$ cat config.mk
export PLATFORM = asap7
export DESIGN_NAME = pc_fetch_unit
export DESIGN_NICKNAME = d
export VERILOG_FILES = /design/src/rtl/rv_core_pkg.sv /design/src/rtl/pc_fetch_unit.sv
export SDC_FILE = /design/constraint.sdc
export NUM_CORES = 1
export LEC_CHECK = 0
export BUFFER_PORTS_ARGS = -buffer_cell BUFx2_ASAP7_75t_R
export CORE_MARGIN = 2
export CORE_UTILIZATION = 50
export CORNER = BC
export DETAILED_ROUTE_END_ITERATION = 10
export PLACE_DENSITY = 0.82
export SYNTH_ARGS = -nofsm -noshare
export SYNTH_HDL_FRONTEND = slang
export SYNTH_SLANG_ARGS = --single-unit
$ cat constraint.sdc
# times in ps, capacitances in fF
create_clock -name clk -period 460 [get_ports clk]
set_input_delay 46 -clock clk [delete_from_list [all_inputs] [get_ports clk]]
set_output_delay 46 -clock clk [all_outputs]
set_load 1 [all_outputs]
$ cat src/rtl/rv_core_pkg.sv
// rv_core_pkg: shared constants and types for the RV32I core.
// Revision: 1.0
`default_nettype none

package rv_core_pkg;

  localparam int XLEN = 32;

  localparam logic [XLEN-1:0] NOP_INSTR            = 32'h0000_0013;
  localparam logic [XLEN-1:0] DEFAULT_RESET_VECTOR = 32'h0000_0000;

  typedef enum logic [1:0] {
    FETCH = 2'd0,
    ISSUE = 2'd1,
    TRAP  = 2'd2
  } pc_state_t;

  function automatic logic is_word_aligned(input logic [XLEN-1:0] addr);
    return addr[1:0] == 2'b00;
  endfunction

endpackage

`default_nettype wire

$ cat src/rtl/pc_fetch_unit.sv
// pc_fetch_unit: PC register and fetch sequencer (FETCH -> ISSUE -> FETCH, sticky TRAP).
// Optional macro PC_FETCH_COUNT_EN adds fetch_count_o. Revision: 1.0
`default_nettype none

module pc_fetch_unit #(
  parameter logic [rv_core_pkg::XLEN-1:0] RESET_VECTOR = rv_core_pkg::DEFAULT_RESET_VECTOR,
  parameter logic [rv_core_pkg::XLEN-1:0] NOP_INSTR    = rv_core_pkg::NOP_INSTR
) (
  input  logic        clk,
  input  logic        rst,
  output logic [31:0] pc_o,
  input  logic [31:0] pc_plus4_i,
  output logic        imem_req_o,
  output logic [31:0] imem_addr_o,
  input  logic        imem_ready_i,
  input  logic [31:0] imem_rdata_i,
  output logic [31:0] instr_o,
  output logic        instr_valid_o,
  input  logic        stall_i,
  input  logic        redirect_i,
  input  logic [31:0] redirect_target_i,
  output logic        trap_o,
  output logic [31:0] trap_addr_o
`ifdef PC_FETCH_COUNT_EN
  ,
  output logic [31:0] fetch_count_o
`endif
);

  import rv_core_pkg::*;

  pc_state_t   r_state;
  logic [31:0] r_pc;
  logic [31:0] r_instr;
  logic        r_valid;
  logic        r_trap;
  logic [31:0] r_trap_addr;

  pc_state_t   w_state_nxt;
  logic [31:0] w_pc_nxt;
  logic [31:0] w_instr_nxt;
  logic        w_valid_nxt;
  logic        w_trap_nxt;
  logic [31:0] w_trap_addr_nxt;

  always_ff @(posedge clk) begin
    if (rst) begin
      r_state     <= FETCH;
      r_pc        <= RESET_VECTOR;
      r_instr     <= NOP_INSTR;
      r_valid     <= 1'b0;
      r_trap      <= 1'b0;
      r_trap_addr <= '0;
    end else begin
      r_state     <= w_state_nxt;
      r_pc        <= w_pc_nxt;
      r_instr     <= w_instr_nxt;
      r_valid     <= w_valid_nxt;
      r_trap      <= w_trap_nxt;
      r_trap_addr <= w_trap_addr_nxt;
    end
  end

  always_comb begin
    w_state_nxt     = r_state;
    w_pc_nxt        = r_pc;
    w_instr_nxt     = r_instr;
    w_valid_nxt     = r_valid;
    w_trap_nxt      = r_trap;
    w_trap_addr_nxt = r_trap_addr;
    case (r_state)
      FETCH: begin
        if (imem_ready_i) begin
          w_instr_nxt = imem_rdata_i;
          w_valid_nxt = 1'b1;
          w_state_nxt = ISSUE;
        end
      end
      ISSUE: begin
        // Stall wins over redirect; the redirect is held upstream until it clears.
        if (!stall_i) begin
          w_valid_nxt = 1'b0;
          w_instr_nxt = NOP_INSTR;
          if (!redirect_i) begin
            w_pc_nxt    = pc_plus4_i;
            w_state_nxt = FETCH;
          end else if (is_word_aligned(redirect_target_i)) begin
            w_pc_nxt    = redirect_target_i;
            w_state_nxt = FETCH;
          end else begin
            w_trap_nxt      = 1'b1;
            w_trap_addr_nxt = redirect_target_i;
            w_state_nxt     = TRAP;
          end
        end
      end
      TRAP: begin
        w_state_nxt = TRAP;
      end
      default: begin
        w_state_nxt = FETCH;
      end
    endcase
  end

  assign pc_o          = r_pc;
  assign imem_addr_o   = r_pc;
  assign imem_req_o    = (r_state == FETCH) && !rst;
  assign instr_o       = r_instr;
  assign instr_valid_o = r_valid;
  assign trap_o        = r_trap;
  assign trap_addr_o   = r_trap_addr;

`ifdef PC_FETCH_COUNT_EN
  logic [31:0] r_fetch_count;

  always_ff @(posedge clk) begin
    if (rst) begin
      r_fetch_count <= '0;
    end else if ((r_state == FETCH) && imem_ready_i) begin
      r_fetch_count <= r_fetch_count + 32'd1;
    end
  end

  assign fetch_count_o = r_fetch_count;
`endif

endmodule

`default_nettype wire

---- Word-level counts from Yosys, hierarchy flattened ----
Index checks and enable logic that the tools add are counted.
cells by class
  reduce and logical (&&, ||, !) cells .... 9
  mux-type cells .......................... 13
  bitwise gates (word level) .............. 2
  eq/ne operators ......................... 5
operators with widths
  kind                number
  $mux 32             4
  $pmux 32 s2         1
  $mux 2              4
  $pmux 2 s3          1
  $reduce_and 3->1    2
  $logic_not 2->1     2
  $ne 2x2->1 const B  2
  $reduce_and 4->1    1
  $eq 2x1->1 const B  1
  $eq 2x2->1 const B  1
  $mux 1              2
  $ne 2x1->1 const B  1
  $not 1->1           2
  $pmux 1 s2          1
  $reduce_and 2->1    1
  $reduce_bool 2->1   1
  $logic_and 1x1->1   1
  $logic_not 1->1     1
storage, ports and cells
  bits in registers ....................... 100
  logic and storage cells ................. 35
  bits of input ports ..................... 101
  output and inout bits ................... 131

---- Longest topological paths before layout ----
Gate-level depths: netlist of run 1.
  depth in word-level cells ............... 5
  mapped depth ............................ 6
  depth with buffers taken out ............ 3

---- Worst setup path before layout of run 1 ----
Ideal clock, no wire load.
  path type ............................... input to output
  start ................................... input rst
  end ..................................... output imem_req_o
  stages on the path ...................... 4
  required time ........................... 414.0 ps
  buffers on the path ..................... 2
  data arrival time ....................... 131.6 ps
  path slack .............................. 282.4 ps
  cells stage by stage .................... INVx1 BUFx2 BUFx2 AND3x1
between the ends
  cells in the longest elaborated chain, start to end .. 2
RTL lines
  element            RTL line              text
  start, declared    pc_fetch_unit.sv:10   input logic rst,
  $logic_not 1->1    pc_fetch_unit.sv:108  assign imem_req_o = (r_state == FETCH) && !rst;
  $logic_and 1x1->1  pc_fetch_unit.sv:108
  end, declared      pc_fetch_unit.sv:13   output logic imem_req_o,
Every way passes these cells.

---- Worst setup path after layout of run 1 ----
  start ................................... register r_state[1]
  end ..................................... output imem_req_o
between the ends
  cells in the longest elaborated chain, start to end .. 2
RTL lines
  element                 RTL line              text
  start, declared         pc_fetch_unit.sv:32   pc_state_t r_state;
  start signal, assigned  pc_fetch_unit.sv:55   r_state <= w_state_nxt;
  $logic_not 2->1         pc_fetch_unit.sv:108
  $logic_and 1x1->1       pc_fetch_unit.sv:108
Every way passes these cells.

==> results.ini, run 1 <==
[grt]
grt_pass1_wl_mm=3.025
grtUsageTotal_pct=9.010
overflow=0
grt_max_degree=66
grt_pass1_vias=5488

[power]
leakage_nw=53.21
ir_drop_mv=2.572
power.density_mw_per_mm2=7505

[finish]
layout-drive-gt1-share_pct=49.11
fin_nets=829
antenna_cells=0
final_util_pct=61.15
fill_cells=728
synthToLayoutAreaGrowth_pct=19.25

[clock_tree]
cts_hold_buffers=0
htreeDepth=3
root_buffer=BUFx4
cts_sinks=100
clk_path_buf_depth=2
clk_latency_ps=48
cts_buffers=9
post_cts_resized=0
clk_pin_slew_ps=21
post-cts-setup-buffer-count=0
cts_tree=done

[timing]
fin_skew_ps=2.349
setup_ws_ps=189.9
slew_violations=0
grt_setup_unrepaired=false
finalHoldViolations=0
setup_tns_ps=0
finalCritPeriodShare_pct=58.71
max_freq_ghz=3.703
slew_headroom_pct=19.41
tightest_slew_ps=257.9
finalCriticalPeriod_ps=270.1
setup_viol=0

[placement]
dpl.hpwl_mm=1.509
portBuffers=231
place.gp.congestion=0.5646
place_ws_ps=185.1

[drt]
antenna_left=0
route.detailed.drc=0
wl_m3_um=810
drt_iter0_drc=177
wire_per_inst_um=2.399
wl_m2_um=733
dr.pass1.iters=2
via_count=5771
wl_mm=1.965
vias_per_cell=7.046
wl_m4_um=287

[setup_path]
worstReg2RegEnd=trap_addr_o[29]
crit_family=flip-flops
endpoint_kind=output port
crit_fanout=49
setup.worst_path.class=reg -> out
cp_cell_sequence=BUFx3 > AND3x1 > BUFx2
cp-start-kind=flop
reg2regPathDepth=3
slowest_stage=DFFHQNx2
rrSetupSlack_ps=199
rr_startpoint=r_state[0]
cp_data_arrival_time_ps=224
cp.buffers_inverters=2
worstPathRequired_ps=414
crit_path_max_incr_delay_ps=73

[floorplan]
core_um2=142.4
dieHeight_um=16.09
die_w_um=16.09
die_area_um2=258.7
initial_utilization_pct=51.28
rows=44
ios=232

[min_path]
min_path_cells=2
hold-path-endpoint=instr_o[17]
min_from=imem_rdata_i[17]
hold_path.class=in -> reg

[synthesis]
seq_area_frac_synth_pct=39.93
synth_warnings=1
syn_nets=670
syn_avg_cell_area_um2=0.1283
synth_top_area_share_pct=39.93
ys.flop_type=DFFHQNx1
synthTopCellsByArea=DFFHQNx1, AO31x2, AO21x1, BUFx2, INVx1
synth.distinct_cells=26
synth_area_um2=73.03
synth_top_cell_by_area=DFFHQNx1
synth_seq_cells=100
synthesis.instances=569
ys_top_cells_by_count=INVx1, DFFHQNx1, BUFx2
async_reset_ff_share_pct=0
yosysMostFrequentCell=INVx1

[run_status]
status=complete, no violations

[job]
cap_violations=0

## state kept, by name, summed over array words and instances, names as in the netlist
name	flops
imem_addr_o	32
instr_o	32
instr_valid_o	1
r_state	2
trap_addr_o	32
trap_o	1
## area by class of cell
cell class                 instances  area [um2]  share of cell area [%]
clock buffer                      10       1.035                   1.189
clock inverter                     4      0.3208                  0.3683
inverter                         102       4.491                   5.157
multi-input combinational        280       32.31                   37.10
sequential                       100       29.17                   33.50
tap                               88       2.566                   2.947
timing repair buffer             235       17.19                   19.74
## worst max path at each step
stage | startpoint | to | cells past startpoint | slack [ps]
finish | r_state[1] | imem_req_o | 3 | 190
global placement | redirect_i | trap_addr_o[20] | 5 | 193
global route | r_state[1] | imem_req_o | 3 | 177
floorplan | rst | imem_req_o | 4 | 282
detailed placement | redirect_i | trap_addr_o[21] | 5 | 185
CTS | r_state[1] | imem_req_o | 3 | 176
## power breakdown
part           switching (mW)  total [mW]  internal (mW)
Combinational          0.0655       0.134         0.0683
Sequential            0.00698       0.354          0.347
Clock                   0.108       0.166         0.0576
## metal layers
layer | GRT usage (%) | share of wire [%] | up-vias
M1 | - | - | 2239
M2 | 18.92 | 37 | 2945
M3 | 16.00 | 41 | 478
M4 | 5.424 | 15 | 109
M5 | 4.079 | 6.8 | 0
M6 | 0 | 0 | 0
M7 | 0 | 0 | -
## per-stage QoR
step	std cells	instance area, um2	total power [mW]	hold slack [ps]
after floorplan	569	73.03	0.4638	35.35
after global placement	805	85.73	0.4991	36.56
after detailed placement	805	85.73	0.5011	36.62
after CTS	819	87.09	0.6559	5.992
after global routing	819	87.09	0.6709	4.297
final	819	87.09	0.6536	7.845
## logic make-up after synthesis
family | after synthesis | synth area share (%)
flops | 100 | 39.93
buf+inv | 189 | 15.91
simple gates | 113 | 15.13
compound gates | 167 | 29.03
## placed cells by master, fill, tap and decap left out
cell	count
AOI21x1	2
OA21x2	9
OAI21x1	1
AO21x1	63
OA211x2	30
BUFx2	231
NOR2x2	1
DFFHQNx1	99
AND4x1	2
OR2x6	1
OR3x2	2
INVx1	100
AO21x2	1
AO31x2	30
NOR2x1	32
OA31x2	2
INVx5	1
OR5x1	3
AO32x1	29
INVx3	3
BUFx4f	1
AND2x2	31
INVx2	2
DFFHQNx2	1
BUFx3	4
AND3x1	4
AND5x1	32
BUFx4	9
NAND2x1	5
Note: power is estimated with default switching activity, not from simulation.
==> inputs of run 2 (changes only) <==
==> constraint.sdc (replaced) <==
# times in ps, capacitances in fF
create_clock -name clk -period 270 [get_ports clk]
set_input_delay 27 -clock clk [delete_from_list [all_inputs] [get_ports clk]]
set_output_delay 27 -clock clk [all_outputs]
set_load 1 [all_outputs]
==> results.ini, run 2 (synthesis gave the netlist of run 1 again) <==
[setup_path]
cp-start-kind=flop
cp_data_arrival_time_ps=189  ; -35 ps
rrSetupSlack_ps=69  ; -130 ps
endpoint_kind=output port
rr_startpoint=r_state[0]
worstPathRequired_ps=243  ; -171 ps
setup.worst_path.class=reg -> out
worstReg2RegEnd=instr_o[10]
crit_fanout=28  ; -43%
reg2regPathDepth=3  ; unchanged

[finish]
antenna_cells=0  ; unchanged
synthToLayoutAreaGrowth_pct=28.17
final-seq-area_um2=29.17  ; unchanged
design_area_um2=93.60  ; +7.5%
fill_cells=669  ; -8.1%
final_cell_mix=BUFx2, INVx1, DFFHQNx1, AO21x1
final_util_pct=65.72  ; +4.6 points
fin_nets=905  ; +9.2%
layout-drive-gt1-share_pct=54.02  ; +4.9 points
multi_input_area_um2=32.31  ; unchanged
layout_commonest_cell=BUFx2

[clock_tree]
htreeDepth=3  ; unchanged
root_buffer=BUFx4
clk_pin_slew_ps=24  ; +4 ps
cts_buffers=9  ; unchanged
cts_tree=done
clk_latency_ps=50  ; +2 ps
cts_sinks=100  ; unchanged
clk_path_buf_depth=2  ; unchanged

[floorplan]
initial_utilization_pct=51.28  ; unchanged
core_um2=142.4  ; unchanged
rows=44  ; unchanged
die_area_um2=258.7  ; unchanged
ios=232  ; unchanged
dieHeight_um=16.09  ; unchanged
die_w_um=16.09  ; unchanged

[drt]
wl_m4_um=351  ; +22%
wl_mm=2.144  ; +9.1%
wl_m2_um=737  ; +0.55%
antenna_left=0  ; unchanged
wire_per_inst_um=2.390  ; -0.38%
via_count=6317  ; +9.5%
dr.pass1.iters=4  ; +2
route.detailed.drc=0  ; unchanged
vias_per_cell=7.042  ; about the same
drt_iter0_drc=151  ; -15%
wl_m3_um=922  ; +14%

[job]
cap_violations=0  ; unchanged

[placement]
dpl.hpwl_mm=1.561  ; +3.4%
portBuffers=231  ; unchanged
dpl_cell_area_um2=86.58  ; +0.99%
place.gp.congestion=0.5721  ; +1.3%

[timing]
finalCriticalPeriod_ps=216.5
max_freq_ghz=4.620
finalCritPeriodShare_pct=80.18
hold_ws_ps=1.292  ; -6.554 ps
slew_headroom_pct=60.82  ; +41 points
grt_setup_unrepaired=false
slew_violations=0  ; unchanged
fin_skew_ps=3.556  ; +1.206 ps
setup_viol=0  ; unchanged
setup_tns_ps=0  ; unchanged
tightest_slew_ps=125.4  ; -132.5 ps
finalHoldViolations=0  ; unchanged

[min_path]
min_path_cells=3  ; +1
hold-path-endpoint=trap_addr_o[16]
hold_path.class=in -> reg
min_from=redirect_target_i[16]

[grt]
grt_max_degree=53  ; -20%
grt_pass1_wl_mm=3.251  ; +7.5%
grtUsageTotal_pct=9.667  ; +0.66 points
overflow=0  ; unchanged
grt_pass1_vias=5968  ; +8.7%

[power]
power.density_mw_per_mm2=12670  ; +69%
leakage_nw=57.23  ; +7.6%
p_total_mw=1.186  ; +81%
ir_drop_mv=3.867  ; +50%

[run_status]
status=complete, no violations

[run 2: cell types whose count changed in the layout (fill, tap and decap cells not counted)]
| cell | change |
|---|---|
| BUFx2 | +67 |
| BUFx3 | +8 |
| BUFx6f | +1 |
| CKINVDCx6p67 | +2 |
| INVx3 | -2 |
| INVx6 | +2 |
[run 2: area by class of cell]
type / count / area share (%)
inverter: 102 / 4.798
tap: 88 / 2.741
multi-input combinational: 280 / 34.52
clock inverter: 6 / 1.184
timing repair buffer: 311 / 24.49
clock buffer: 10 / 1.106
sequential: 100 / 31.17
[run 2: worst max path at each step]
stage	to	slack, ps	from	cells after the start
floorplan	instr_o[21]	114	r_state[0]	6
detailed placement	instr_o[10]	74	r_state[0]	3
finish	imem_req_o	54	r_state[1]	3
CTS	imem_req_o	52	r_state[1]	3
global route	imem_req_o	47	r_state[1]	3
global placement	instr_o[2]	79	r_state[0]	3
[run 2: through the flow]
| stage | std cells | worst slack [ps] |
|---|---|---|
| floorplan | 569 | 113.8 |
| global placement | 814 | 78.85 |
| detailed placement | 814 | 74.10 |
| CTS | 891 | 52.08 |
| global route | 897 | 46.78 |
| finish | 897 | 53.53 |
[run 2: timing repair]
item / in CTS / in global routing
setup buffers: 0 / 0
hold endpoints to repair: 32 / 6
gates resized for setup: 0 / 0
hold buffers: 61 / 6
[run 2: layer usage]
metal | track usage, % | share of wire (%) | vias to the layer above
M7 | 0 | 0 | -
M6 | 0 | 0 | 0
M5 | 3.878 | 6.2 | 0
M4 | 6.026 | 16 | 113
M3 | 17.71 | 43 | 574
M2 | 19.90 | 34 | 3237
M1 | - | - | 2393
[run 2: power breakdown]
part / internal [mW] / switching (mW)
clock: 0.111 / 0.216
combinational: 0.135 / 0.121
sequential: 0.591 / 0.0112
total: 0.837 / 0.349
[run 2: critical path, stage by stage (launching register included)]
cell	delay, ps
DFFHQNx2	54
BUFx3	37
AND3x1	27
BUFx2	15
